## config.mk

```make
export PLATFORM = ihp-sg13g2
export DESIGN_NAME = ram_arbiter
export DESIGN_NICKNAME = d
export VERILOG_FILES = /design/src/rtl/ram_arbiter.sv
export SDC_FILE = /design/constraint.sdc
export NUM_CORES = 1
export LEC_CHECK = 0
export BUFFER_PORTS_ARGS = -buffer_cell sg13g2_buf_2
export CELL_PAD_IN_SITES_DETAIL_PLACEMENT = 1
export CELL_PAD_IN_SITES_GLOBAL_PLACEMENT = 2
export CORE_UTILIZATION = 27
export DETAILED_ROUTE_END_ITERATION = 10
export PLACE_DENSITY_LB_ADDON = 0.1
export SLEW_MARGIN = 20
export SYNTH_ARGS = -nofsm -noshare
export SYNTH_HDL_FRONTEND = slang
export SYNTH_SLANG_ARGS = --single-unit
```

## constraint.sdc

```tcl
create_clock -name clk -period 2.1 [get_ports clk]
set_clock_uncertainty 0.2 [all_clocks]
set_input_delay 0.42 -clock clk [delete_from_list [all_inputs] [get_ports clk]]
set_output_delay 0.42 -clock clk [all_outputs]
set_load 0.1 [all_outputs]
```

## src/rtl/ram_arbiter.sv

```systemverilog
// Two-port arbiter in front of the single data RAM.
// Port I (instruction fetch) issues word reads only; port D (load/store unit)
// issues byte/half/word loads and stores. Each port owns one registered
// response slot, arbitration is round-robin, and misaligned or illegal
// requests are answered with an error response without touching the RAM.

module ram_arbiter #(
    parameter int unsigned ADDR_W = 32,
    parameter int unsigned DATA_W = 32   // fixed at 32
) (
    input  logic              clk,
    input  logic              rst,

    // Fetch port
    input  logic              i_req_valid,
    output logic              i_req_ready,
    input  logic [ADDR_W-1:0] i_addr,
    output logic              i_rsp_valid,
    input  logic              i_rsp_ready,
    output logic [DATA_W-1:0] i_rsp_data,
    output logic              i_rsp_err,

    // Load/store port
    input  logic              d_req_valid,
    output logic              d_req_ready,
    input  logic              d_req_we,
    input  logic [2:0]        d_access,
    input  logic [ADDR_W-1:0] d_addr,
    input  logic [DATA_W-1:0] d_wdata,
    output logic              d_rsp_valid,
    input  logic              d_rsp_ready,
    output logic [DATA_W-1:0] d_rsp_data,
    output logic              d_rsp_err,

    // RAM side
    output logic              ram_load,
    output logic              ram_store,
    output logic [2:0]        ram_access,
    output logic [ADDR_W-1:0] ram_addr,
    output logic [DATA_W-1:0] ram_data_in,
    input  logic [DATA_W-1:0] ram_data_out
);

    // Identity of the most recently granted port
    localparam logic GntI = 1'b0;
    localparam logic GntD = 1'b1;

    // Access size codes
    localparam logic [2:0] AccB  = 3'b000;
    localparam logic [2:0] AccH  = 3'b001;
    localparam logic [2:0] AccW  = 3'b010;
    localparam logic [2:0] AccBu = 3'b100;
    localparam logic [2:0] AccHu = 3'b101;

    logic last_grant_q;
    logic last_grant_d;

    logic i_elig;
    logic d_elig;
    logic grant_i;
    logic grant_d;

    logic i_err;
    logic d_misalign;
    logic d_illegal;
    logic d_err;

    // Eligibility and round-robin grant; a full slot frees up in the same cycle
    // its response is consumed, so rsp_ready feeds req_ready combinationally.
    always_comb begin
        i_elig  = i_req_valid & (~i_rsp_valid | i_rsp_ready);
        d_elig  = d_req_valid & (~d_rsp_valid | d_rsp_ready);
        grant_i = i_elig & (~d_elig | (last_grant_q == GntD));
        grant_d = d_elig & ~grant_i;

        last_grant_d = last_grant_q;
        if (grant_i) begin
            last_grant_d = GntI;
        end else if (grant_d) begin
            last_grant_d = GntD;
        end

        i_req_ready = grant_i;
        d_req_ready = grant_d;
    end

    // Alignment and access-code screening for both ports
    always_comb begin
        i_err = |i_addr[1:0];

        unique case (d_access)
            AccH, AccHu: d_misalign = d_addr[0];
            AccW:        d_misalign = |d_addr[1:0];
            default:     d_misalign = 1'b0;
        endcase

        // Unsigned variants only make sense for loads
        unique case (d_access)
            AccB, AccH, AccW: d_illegal = 1'b0;
            AccBu, AccHu:     d_illegal = d_req_we;
            default:          d_illegal = 1'b1;
        endcase

        d_err = d_misalign | d_illegal;
    end

    // RAM drive: only a legal granted request reaches the RAM
    always_comb begin
        ram_load    = 1'b0;
        ram_store   = 1'b0;
        ram_access  = 3'b000;
        ram_addr    = '0;
        ram_data_in = '0;
        if (grant_i && !i_err) begin
            ram_load   = 1'b1;
            ram_access = AccW;
            ram_addr   = i_addr;
        end else if (grant_d && !d_err) begin
            ram_load    = ~d_req_we;
            ram_store   = d_req_we;
            ram_access  = d_access;
            ram_addr    = d_addr;
            ram_data_in = d_wdata;
        end
    end

    // Round-robin history; reset favours I on the first tie
    always_ff @(posedge clk) begin
        if (!rst) begin
            last_grant_q <= GntD;
        end else begin
            last_grant_q <= last_grant_d;
        end
    end

    // Fetch response slot
    always_ff @(posedge clk) begin
        if (!rst) begin
            i_rsp_valid <= 1'b0;
            i_rsp_data  <= '0;
            i_rsp_err   <= 1'b0;
        end else if (grant_i) begin
            i_rsp_valid <= 1'b1;
            i_rsp_data  <= i_err ? '0 : ram_data_out;
            i_rsp_err   <= i_err;
        end else if (i_rsp_valid && i_rsp_ready) begin
            i_rsp_valid <= 1'b0;
        end
    end

    // Load/store response slot; stores and errors return zero data
    always_ff @(posedge clk) begin
        if (!rst) begin
            d_rsp_valid <= 1'b0;
            d_rsp_data  <= '0;
            d_rsp_err   <= 1'b0;
        end else if (grant_d) begin
            d_rsp_valid <= 1'b1;
            d_rsp_data  <= (d_err || d_req_we) ? '0 : ram_data_out;
            d_rsp_err   <= d_err;
        end else if (d_rsp_valid && d_rsp_ready) begin
            d_rsp_valid <= 1'b0;
        end
    end

endmodule
```

* Yosys cells after proc, flatten, opt, wreduce, memory -nomap -nowiden *
Index checks and enable logic that the tools add are counted.

operators by class
  eq/ne operators = 4
  muxes and demuxes = 20
  bitwise gates (word level) = 13
  reductions and logical operators = 16

operators with widths
  kind                                            number
  2-to-1 mux 32 bit                               6
  2-to-1 mux 1 bit                                10
  OR reduction 2 bit                              4
  == test 3 bit (second input constant)           2
  2-to-1 mux 3 bit                                2
  nonzero test 2 bit                              3
  inverter 1 bit                                  5
  AND 1 bit                                       4
  logical AND 1 bit                               4
  bitwise OR 1 bit                                4
  case mux 1 bit (2 select lines)                 2
  == test 3 x 1 -> 1 bit (second input constant)  1
  == test 3 x 2 -> 1 bit (second input constant)  1
  zero test 3 bit                                 1
  OR reduction 3 bit                              1
  zero test 1 bit                                 2
  logical OR 1 bit                                1

word-level totals
  register bits = 69
  input bits = 138
  output and inout port bits = 139

* Logic depth before layout (Yosys ltp) *
Gate-level depths: netlist (run 1).

  depth after elaboration = 11
  mapped depth = 7
  depth with buffers taken out = 4

* Worst setup path after synthesis (run 1) *
Ideal clock, no wire load.

  path type = register to output
  from = register i_rsp_valid
  to = output port ram_addr[10]
  arrival = 1.886 ns
  setup slack = -0.406 ns
  cell stages (with the launch flop) = 7
  cell sequence = dfrbpq_1 nand2b_1 a221oi_1 buf_2 nand2_2 buf_4 o21ai_1

on the way
  word-level cells in the longest chain between the ends = 9
  elaborated cells between the ends (all ways) = 10
  classes of those cells = 2 x mux; 6 x bitwise; 2 x reduce/logical

RTL lines
  what                      RTL line  source
  start: declaration        18        output logic i_rsp_valid,
  start signal: assignment  139       i_rsp_valid <= 1'b0;
  start signal: assignment  143       i_rsp_valid <= 1'b1;
  start signal: assignment  147       i_rsp_valid <= 1'b0;
  inverter 1 bit (*)        71        i_elig = i_req_valid & (~i_rsp_valid | i_rsp_ready);
  bitwise OR 1 bit (*)      71
  AND 1 bit (*)             71
  AND 1 bit (*)             73        grant_i = i_elig & (~d_elig | (last_grant_q == GntD));
  inverter 1 bit            74        grant_d = d_elig & ~grant_i;
  AND 1 bit                 74
  logical AND 1 bit         118       end else if (grant_d && !d_err) begin
  2-to-1 mux 32 bit         118
  2-to-1 mux 32 bit (*)     114       if (grant_i && !i_err) begin
  end: declaration          39        output logic [ADDR_W-1:0] ram_addr,

Every way passes the cells marked *; elsewhere a longest branch is shown, timed or not.

* Final worst setup path (run 1) *
  from = input port i_rsp_ready
  to = output port ram_addr[22]

on the way
  word-level cells in the longest chain between the ends = 8
  elaborated cells between the ends (all ways) = 9
  classes of those cells = 2 x mux; 5 x bitwise; 2 x reduce/logical

RTL lines
  what                   RTL line  source
  start: declaration     19        input logic i_rsp_ready,
  bitwise OR 1 bit (*)   71
  AND 1 bit (*)          71
  AND 1 bit (*)          73
  inverter 1 bit         74
  AND 1 bit              74
  logical AND 1 bit      118
  2-to-1 mux 32 bit      118
  2-to-1 mux 32 bit (*)  114

Marked as above.

==> flow_summary.ini, run 1 <==
[floorplan]
dieArea_um2 = 37700
boundaryPins = 277
dieHeight_um = 194
start_util_pct = 27.8
die_x_um = 194
num_rows = 41
core-area_um2 = 24600
tap_cells = 0

[timing]
hold_slack_ns = 0.0948
max_freq_mhz = 473
fin_crit_ns = 2.11
tightest_slew_ns = 0.241
timing.final.hold_violations = 0
fin_crit_sh_pct = 101
fin_setup_tns_ns = -0.0221
setup_viol = 2
drv_slew = 0
max_slew_margin_pct = 90.4
drv_fanout = 1
rsz0062_at_grt = true
finalWorstSetupSlack_ns = -0.0145

[route]
viasPerCell = 4.95
wl_per_cell_um = 29.9
drt-total-wl_um = 26300
antenna_left = 0
vias = 4352
route.detailed.drc = 0
drtIter0Drc = 132
dr.pass1.iters = 4

[yosys]
synth_top_area_share_pct = 49.4
synth-warning-count = 1
synth-seq-area-share_pct = 49.4
avgSynthCellArea_um2 = 14.8
netlist_area_um2 = 6850
ys_types = 21
synth.ff_latch_count = 69
synth_area_leaders = dfrbpq_1 49%, o21ai_1 8.6%, nand3_1 8.2%
synth_top_area_cell = dfrbpq_1
postSynthCellCount = 463

[cts]
cts_sinks = 69
clockBufferDepth = 2
numCtsBuffers = 17
cts-root-buf = buf_8
path_clk_slew_ns = 0.03
clk_latency_ns = 0.29
h-tree-depth = 4
cts_tree = done

[status]
violations = fanout limit, setup timing
outcome = complete, but fails checks

[final_layout]
multi_input_area_um2 = 2750
fillers = 1614
area_growth_pct = 102
drive_above_1_share_pct = 40.2
diodes = 0
post-route-util_pct = 56.2
final_cells = 880
fin_area_um2 = 13800
nets = 1009
register_area_um2 = 3390

[pwr]
p_leak_nw = 761
p_per_area_nw_per_um2 = 320
ir_drop_v = 0.0124
finalPower_mw = 4.42

[worst_setup_path]
critPathArrivalTime_ns = 1.49
crit_path_max_fanout = 4
worstPathRequired_ns = 1.48
path_class = in2out
endpoint_kind = primary output
start_kind = primary input

[flow_run]
maxCapViolations = 0

[grt]
grt_start_max_net_pins = 17
gr-usage-all-layers_pct = 9.29
antenna_found_initial = 0
gr-total-overflow = 0
grt_pass1_vias = 4997
grt_pass1_wl_um = 38200

[place]
dp.cells = 843
gp_congestion = 0.668
dp_slack_ns = -0.0704
hpwl_um = 23200
io_buffers = 276
placed_area_um2 = 12800

[min_path]
min_path_type = reg2reg
[flip-flops by register name, summed over array words and instances (netlist names)]
name,cells
d_rsp_data,32
d_rsp_err,1
d_rsp_valid,1
i_rsp_data,32
i_rsp_err,1
i_rsp_valid,1
last_grant_q,1
[cell usage after synthesis]
cell / n
a21o_1: 2
and2_1: 40
a21oi_1: 35
nand2_1: 1
dfrbpq_1: 69
nand4_1: 1
nor4_1: 1
buf_4: 8
nor2_1: 3
nand3b_1: 33
inv_1: 70
or2_1: 1
nand3_1: 62
nand2b_1: 34
a221oi_1: 3
tiehi: 1
o21ai_1: 65
nand2_2: 1
nor2b_1: 1
buf_1: 20
buf_2: 12
[metal layers]
| layer | wire [um] | track usage [%] | vias to the layer above |
|---|---|---|---|
| Metal3 | 13200 | 16.7 | 27 |
| Metal2 | 12900 | 20.8 | 1993 |
| Metal1 | - | - | 2330 |
| Metal4 | 109 | 0.0709 | 2 |
| Metal5 | 2 | 0 | - |
[cells by family (layout without fill, tap and decap cells)]
family | count (synthesis) | in the layout | share of synthesized area (%)
AND/OR/NAND/NOR | 178 | 178 | 25.3
buffers and inverters | 110 | 459 | 11.0
AO/OA/AOI/OAI | 105 | 105 | 14.3
flip-flops | 69 | 69 | 49.4
other | 1 | 69 | 0.106
[cell usage in the layout (no fill, tap or decap), types with 33 or more instances in the layout]
master / n
nand3b_1: 33
o21ai_1: 65
nand3_1: 62
buf_2: 223
inv_1: 81
buf_16: 89
nand2b_1: 34
buf_1: 51
dfrbpq_1: 66
tiehi: 69
a21oi_1: 35
[worst max-delay path, stage by stage]
cell and delay (ns):
buf_8 0.06, nand2b_1 0.10, a221oi_1 0.15, buf_2 0.13
nand2_2 0.09, buf_8 0.10, buf_4 0.08, o21ai_1 0.21
buf_16 0.15
[worst paths after layout]
check                         startpoint                     endpoint  slack, ns  cells after the start
max                          i_rsp_ready                 ram_addr[22]      -0.01                      9
min          d_rsp_data[11]$_SDFFE_PN0P_  d_rsp_data[11]$_SDFFE_PN0P_       0.09                      2
max reg2reg     d_rsp_valid$_SDFFE_PN0P_  i_rsp_data[30]$_SDFFE_PN0P_       0.31                      9
min reg2reg  d_rsp_data[11]$_SDFFE_PN0P_  d_rsp_data[11]$_SDFFE_PN0P_       0.09                      2
[timing repair]
item / in CTS / in global routing
gates cloned: 0 / 0
endpoints found under the setup margin: 49 / 64
gates resized for setup: 19 / 23
hold buffers: 0 / 0
setup buffers: 7 / 2
pin swaps: 9 / 7
[power by group]
part           internal [mW]  switching [mW]
logic                  0.422           0.539
clock network           1.15           0.472
registers               1.82          0.0121
[cell type report]
cell class / count / share of cell area [%]
inverters: 70 / 2.75
clock buffers: 17 / 5.42
multi-input cells: 283 / 19.9
flip-flops and latches: 69 / 24.5
clock inverters: 11 / 0.433
tie cells: 69 / 3.62
repair buffers: 361 / 43.4
(Power assumes the default switching activity.)
==> run 2: changes to the inputs <==
--- a/config.mk
+++ b/config.mk
@@ -5,7 +5,7 @@
 export SDC_FILE = /design/constraint.sdc
 export NUM_CORES = 1
 export LEC_CHECK = 0
-export BUFFER_PORTS_ARGS = -buffer_cell sg13g2_buf_2
+export BUFFER_PORTS_ARGS = -buffer_cell sg13g2_buf_4
 export CELL_PAD_IN_SITES_DETAIL_PLACEMENT = 1
 export CELL_PAD_IN_SITES_GLOBAL_PLACEMENT = 2
 export CORE_UTILIZATION = 27
==> flow_summary.ini, run 2 (synthesis gave the netlist of run 1 again) <==
[timing]
fin_crit_sh_pct = 102
rsz0062_at_grt = true
max_slew_margin_pct = 91.8
finalWorstSetupSlack_ns = -0.0326
setup_viol = 12
hold_slack_ns = 0.0965
fin_crit_ns = 2.13
drv_slew = 0
tightest_slew_ns = 0.205
drv_fanout = 1
max_freq_mhz = 469
timing.final.hold_violations = 0

[pwr]
p_clk_share_pct = 37.8
sequentialPowerShare_pct = 41.9
p_leak_nw = 766
p_per_area_nw_per_um2 = 332
finalPower_mw = 4.38
ir_drop_v = 0.00354
p_comb_share_pct = 20.3
internal_power_mw = 3.37
swShare_pct = 23.2
power.switching_mw = 1.02

[grt]
grt_pass1_vias = 5072
gr-total-overflow = 0
antenna_found_initial = 0
grt_start_max_net_pins = 17
gr-usage-all-layers_pct = 9.15
grt_pass1_wl_um = 37900

[cts]
h-tree-depth = 4
clockBufferDepth = 2
cts-root-buf = buf_8
hold_buffers = 0
clk_latency_ns = 0.29
cts_tree = done
path_clk_slew_ns = 0.03
cts_sinks = 69
numCtsBuffers = 17

[worst_setup_path]
crit_path_max_fanout = 8
worstPathRequired_ns = 1.48
endpoint_kind = primary output
path_class = in2out
critPathArrivalTime_ns = 1.51
start_kind = primary input

[final_layout]
largest_registers = d_rsp_data: 32 flops, i_rsp_data: 32 flops
diodes = 0
drive_above_1_share_pct = 36.3
final_cell_mix = 225 x buf_4, 81 x inv_1, 74 x buf_1, 69 x tiehi, 66 x dfrbpq_1
nets = 1015
final_common_cell = buf_4
area_growth_pct = 92.8

[floorplan]
num_rows = 41
dieHeight_um = 194
boundaryPins = 277
start_util_pct = 27.8
core-area_um2 = 24600
die_x_um = 194
dieArea_um2 = 37700
tap_cells = 0

[route]
vias = 4302
dr.pass1.iters = 4
viasPerCell = 4.83
route.detailed.drc = 0
drt-total-wl_um = 26100
antenna_left = 0
drtIter0Drc = 152
wl_per_cell_um = 29.3

[place]
io_buffers = 276
hpwl_um = 21700
gp_congestion = 0.667

[status]
outcome = complete, but fails checks
violations = fanout limit, setup timing

[min_path]
min_path_type = in2reg

[flow_run]
maxCapViolations = 0
run 2: changes by cell type in the layout (fill, tap and decap cells not counted):
cell    previous run  this run
and2_2            21         4
a21o_1             1         2
buf_4              3       225
buf_1             51        74
buf_8             12        64
buf_16            89        17
and2_1            19        36
a21o_2             1         0
buf_2            223         8
run 2: path summary, 6_finish.rpt:
kind / from / endpoint / cells past startpoint / slack [ns]
worst max register to register: d_rsp_valid$_SDFFE_PN0P_ / i_rsp_data[5]$_SDFFE_PN0P_ / 18 / 0.14
worst max-delay path: d_rsp_ready / ram_addr[4] / 10 / -0.03
worst min register to register: i_rsp_data[13]$_SDFFE_PN0P_ / i_rsp_data[13]$_SDFFE_PN0P_ / 2 / 0.1
worst min-delay path: rst / last_grant_q$_SDFFE_PN1P_ / 2 / 0.1
run 2: through the flow:
step	util (%)	setup WS [ns]	area [um2]	setup TNS, ns	cells
after global routing	53.6	-0.140	13200	-2.95	890
final	53.6	-0.0326	13200	-0.192	890
after detailed placement	47.1	-0.112	11600	-3.94	834
after floorplan	-	-0.309	7350	-9.00	531
after global placement	47.1	-0.0824	11600	-2.63	834
after CTS	51.8	-0.00379	12800	-0.00502	889
run 2: layout make-up:
cell class	count	area (um2)
multi-input combinational	283	2720
clock buffer	21	778
timing repair buffer	367	5380
clock inverter	11	59.9
sequential	69	3390
fill	1679	11400
tie	69	501
inverter	70	381
run 2: worst max-delay path: stages:
cell and delay (ns):
buf_4 0.06, nand2b_1 0.09, a221oi_1 0.17, buf_1 0.12, buf_2 0.09, buf_8 0.09
buf_4 0.11, nand3_1 0.10, o21ai_1 0.10, buf_8 0.16
run 2: what timing repair did:
item,CTS,global route
pin swaps,6,14
setup buffers,23,6
endpoints found under the setup margin,64,55
resized for setup,19,52
run 2: layer usage:
metal / track usage [%] / up-vias / wire, um
Metal5: 0 / - / 0
Metal4: 0 / 0 / 56
Metal3: 15.8 / 20 / 12600
Metal2: 21.3 / 1935 / 13500
Metal1: - / 2347 / -
run 2: power by group through the flow:
stage          registers [mW]  logic, mW  clock network [mW]
2_1_floorplan            1.95      0.374                   0
3_3_place_gp             1.85      0.802                   0
3_5_place_dp             1.85      0.811                   0
4_1_cts                  1.84      0.845                1.69
5_1_grt                  1.84      0.936                1.75
6_report                 1.84      0.890                1.66
==> run 3: changes to the inputs <==
--- a/config.mk
+++ b/config.mk
@@ -8,7 +8,9 @@
 export BUFFER_PORTS_ARGS = -buffer_cell sg13g2_buf_4
 export CELL_PAD_IN_SITES_DETAIL_PLACEMENT = 1
 export CELL_PAD_IN_SITES_GLOBAL_PLACEMENT = 2
+export CORE_MARGIN = 20
 export CORE_UTILIZATION = 27
+export CTS_BUF_LIST = sg13g2_buf_8
 export DETAILED_ROUTE_END_ITERATION = 10
 export PLACE_DENSITY_LB_ADDON = 0.1
 export SLEW_MARGIN = 20
==> flow_summary.ini, run 3 (synthesis gave the netlist of run 1 again) <==
[worst_setup_path]
endpoint_kind = primary output
path_class = in2out
critPathArrivalTime_ns = 1.44
crit_path_max_fanout = 6
start_kind = primary input
worstPathRequired_ns = 1.48

[place]
dp.cells = 833
hpwl_um = 22600
dp_slack_ns = -0.0633
placed_area_um2 = 11600
io_buffers = 276
gp_congestion = 0.662

[final_layout]
register_area_um2 = 3380
fin_area_um2 = 12400
final_common_cell = buf_4
multi_input_area_um2 = 2720
area_growth_pct = 80.8
diodes = 0
drive_above_1_share_pct = 37.4
final_cells = 872
final_cell_mix = 259 x buf_4, 85 x inv_1, 69 x tiehi, 67 x dfrbpq_1, 65 x o21ai_1
largest_registers = d_rsp_data: 32 flops, i_rsp_data: 32 flops
fillers = 1718
nets = 997

[pwr]
ir_drop_v = 0.00637
p_leak_nw = 800
finalPower_mw = 3.69
p_per_area_nw_per_um2 = 298

[grt]
antenna_found_initial = 0
grt_pass1_wl_um = 37900
gr-total-overflow = 0
grt_start_max_net_pins = 17
gr-usage-all-layers_pct = 8.76
grt_pass1_vias = 4851

[route]
drtIter0Drc = 160
metal3WireLength_um = 12400
viasPerCell = 4.88
dr_wl_metal4_um = 206
wl_metal2_um = 13400
wl_per_cell_um = 29.7
dr.pass1.iters = 4
route.detailed.drc = 0
drt-total-wl_um = 25900
vias = 4255
antenna_left = 0

[cts]
cts_tree = done
hold_buffers = 0
cts-root-buf = buf_8
numCtsBuffers = 17
cts_sinks = 69
clockBufferDepth = 2
h-tree-depth = 4
clk_latency_ns = 0.23
path_clk_slew_ns = 0.03

[floorplan]
boundaryPins = 277
num_rows = 41
start_util_pct = 27.8
dieHeight_um = 199
die_x_um = 199
core-area_um2 = 24600
tap_cells = 0
dieArea_um2 = 39700

[timing]
rsz0062_at_grt = true
fin_crit_ns = 2.06
timing.final.hold_violations = 0
max_slew_margin_pct = 91.6
finalWorstSetupSlack_ns = 0.0413
drv_slew = 0
max_freq_mhz = 486
drv_fanout = 1
setup_viol = 0
hold_slack_ns = 0.100
tightest_slew_ns = 0.212
fin_crit_sh_pct = 98.0

[min_path]
min_path_type = reg2reg

[flow_run]
maxCapViolations = 0

[status]
outcome = complete, but fails checks
violations = fanout limit
run 3: cell types whose count changed in the layout (fill, tap and decap cells not counted), sizes merged:
cell,change
buf,-22
inv,+4
run 3: final cells by class:
type / count / area share, %
timing repair buffer: 349 / 39.7
sequential: 69 / 27.3
multi-input combinational: 283 / 22.0
tie: 69 / 4.04
clock buffer: 17 / 3.24
inverter: 70 / 3.08
clock inverter: 15 / 0.659
run 3: stage by stage:
stage / setup TNS [ns] / utilization [%]
2_1_floorplan: -9.00 / -
3_3_place_gp: -0.394 / 47.2
4_1_cts: -0.00582 / 49.7
5_1_grt: -0.0116 / 50.3
3_5_place_dp: -0.354 / 47.2
6_report: 0 / 50.3
run 3: path summary, 6_finish.rpt:
kind                                       to                  startpoint  cells after the start  slack, ns
hold reg to reg    d_rsp_data[4]$_SDFFE_PN0P_  d_rsp_data[4]$_SDFFE_PN0P_                      2       0.10
hold / removal     d_rsp_data[4]$_SDFFE_PN0P_  d_rsp_data[4]$_SDFFE_PN0P_                      2       0.10
setup reg to reg  d_rsp_data[18]$_SDFFE_PN0P_    i_rsp_valid$_SDFFE_PN0P_                     11       0.32
setup / recovery                 ram_addr[14]                 d_rsp_ready                      8       0.04
run 3: worst max-delay path: stages:
cell and delay (ns):
buf_4 0.06, nand2b_2 0.11, a221oi_1 0.21, buf_8 0.14
buf_1 0.11, nand3_1 0.13, o21ai_1 0.07, buf_4 0.20
run 3: timing repair:
action	CTS	global route
resized for setup	12	19
setup endpoints to repair	10	90
pin swaps	5	5
endpoints found under the hold margin	0	0
setup buffers	5	4
run 3: report_power, final:
| group | internal, mW | switching (mW) |
|---|---|---|
| logic | 0.339 | 0.510 |
| clock network | 0.610 | 0.392 |
| registers | 1.82 | 0.0139 |
run 3: metal layers:
| metal | global-route usage [%] | vias up | share of wire [%] |
|---|---|---|---|
| Metal1 | - | 2313 | - |
| Metal2 | 20.7 | 1916 | 52 |
| Metal3 | 14.8 | 26 | 48 |
| Metal4 | 0.147 | 0 | 0.79 |
| Metal5 | 0 | - | 0 |
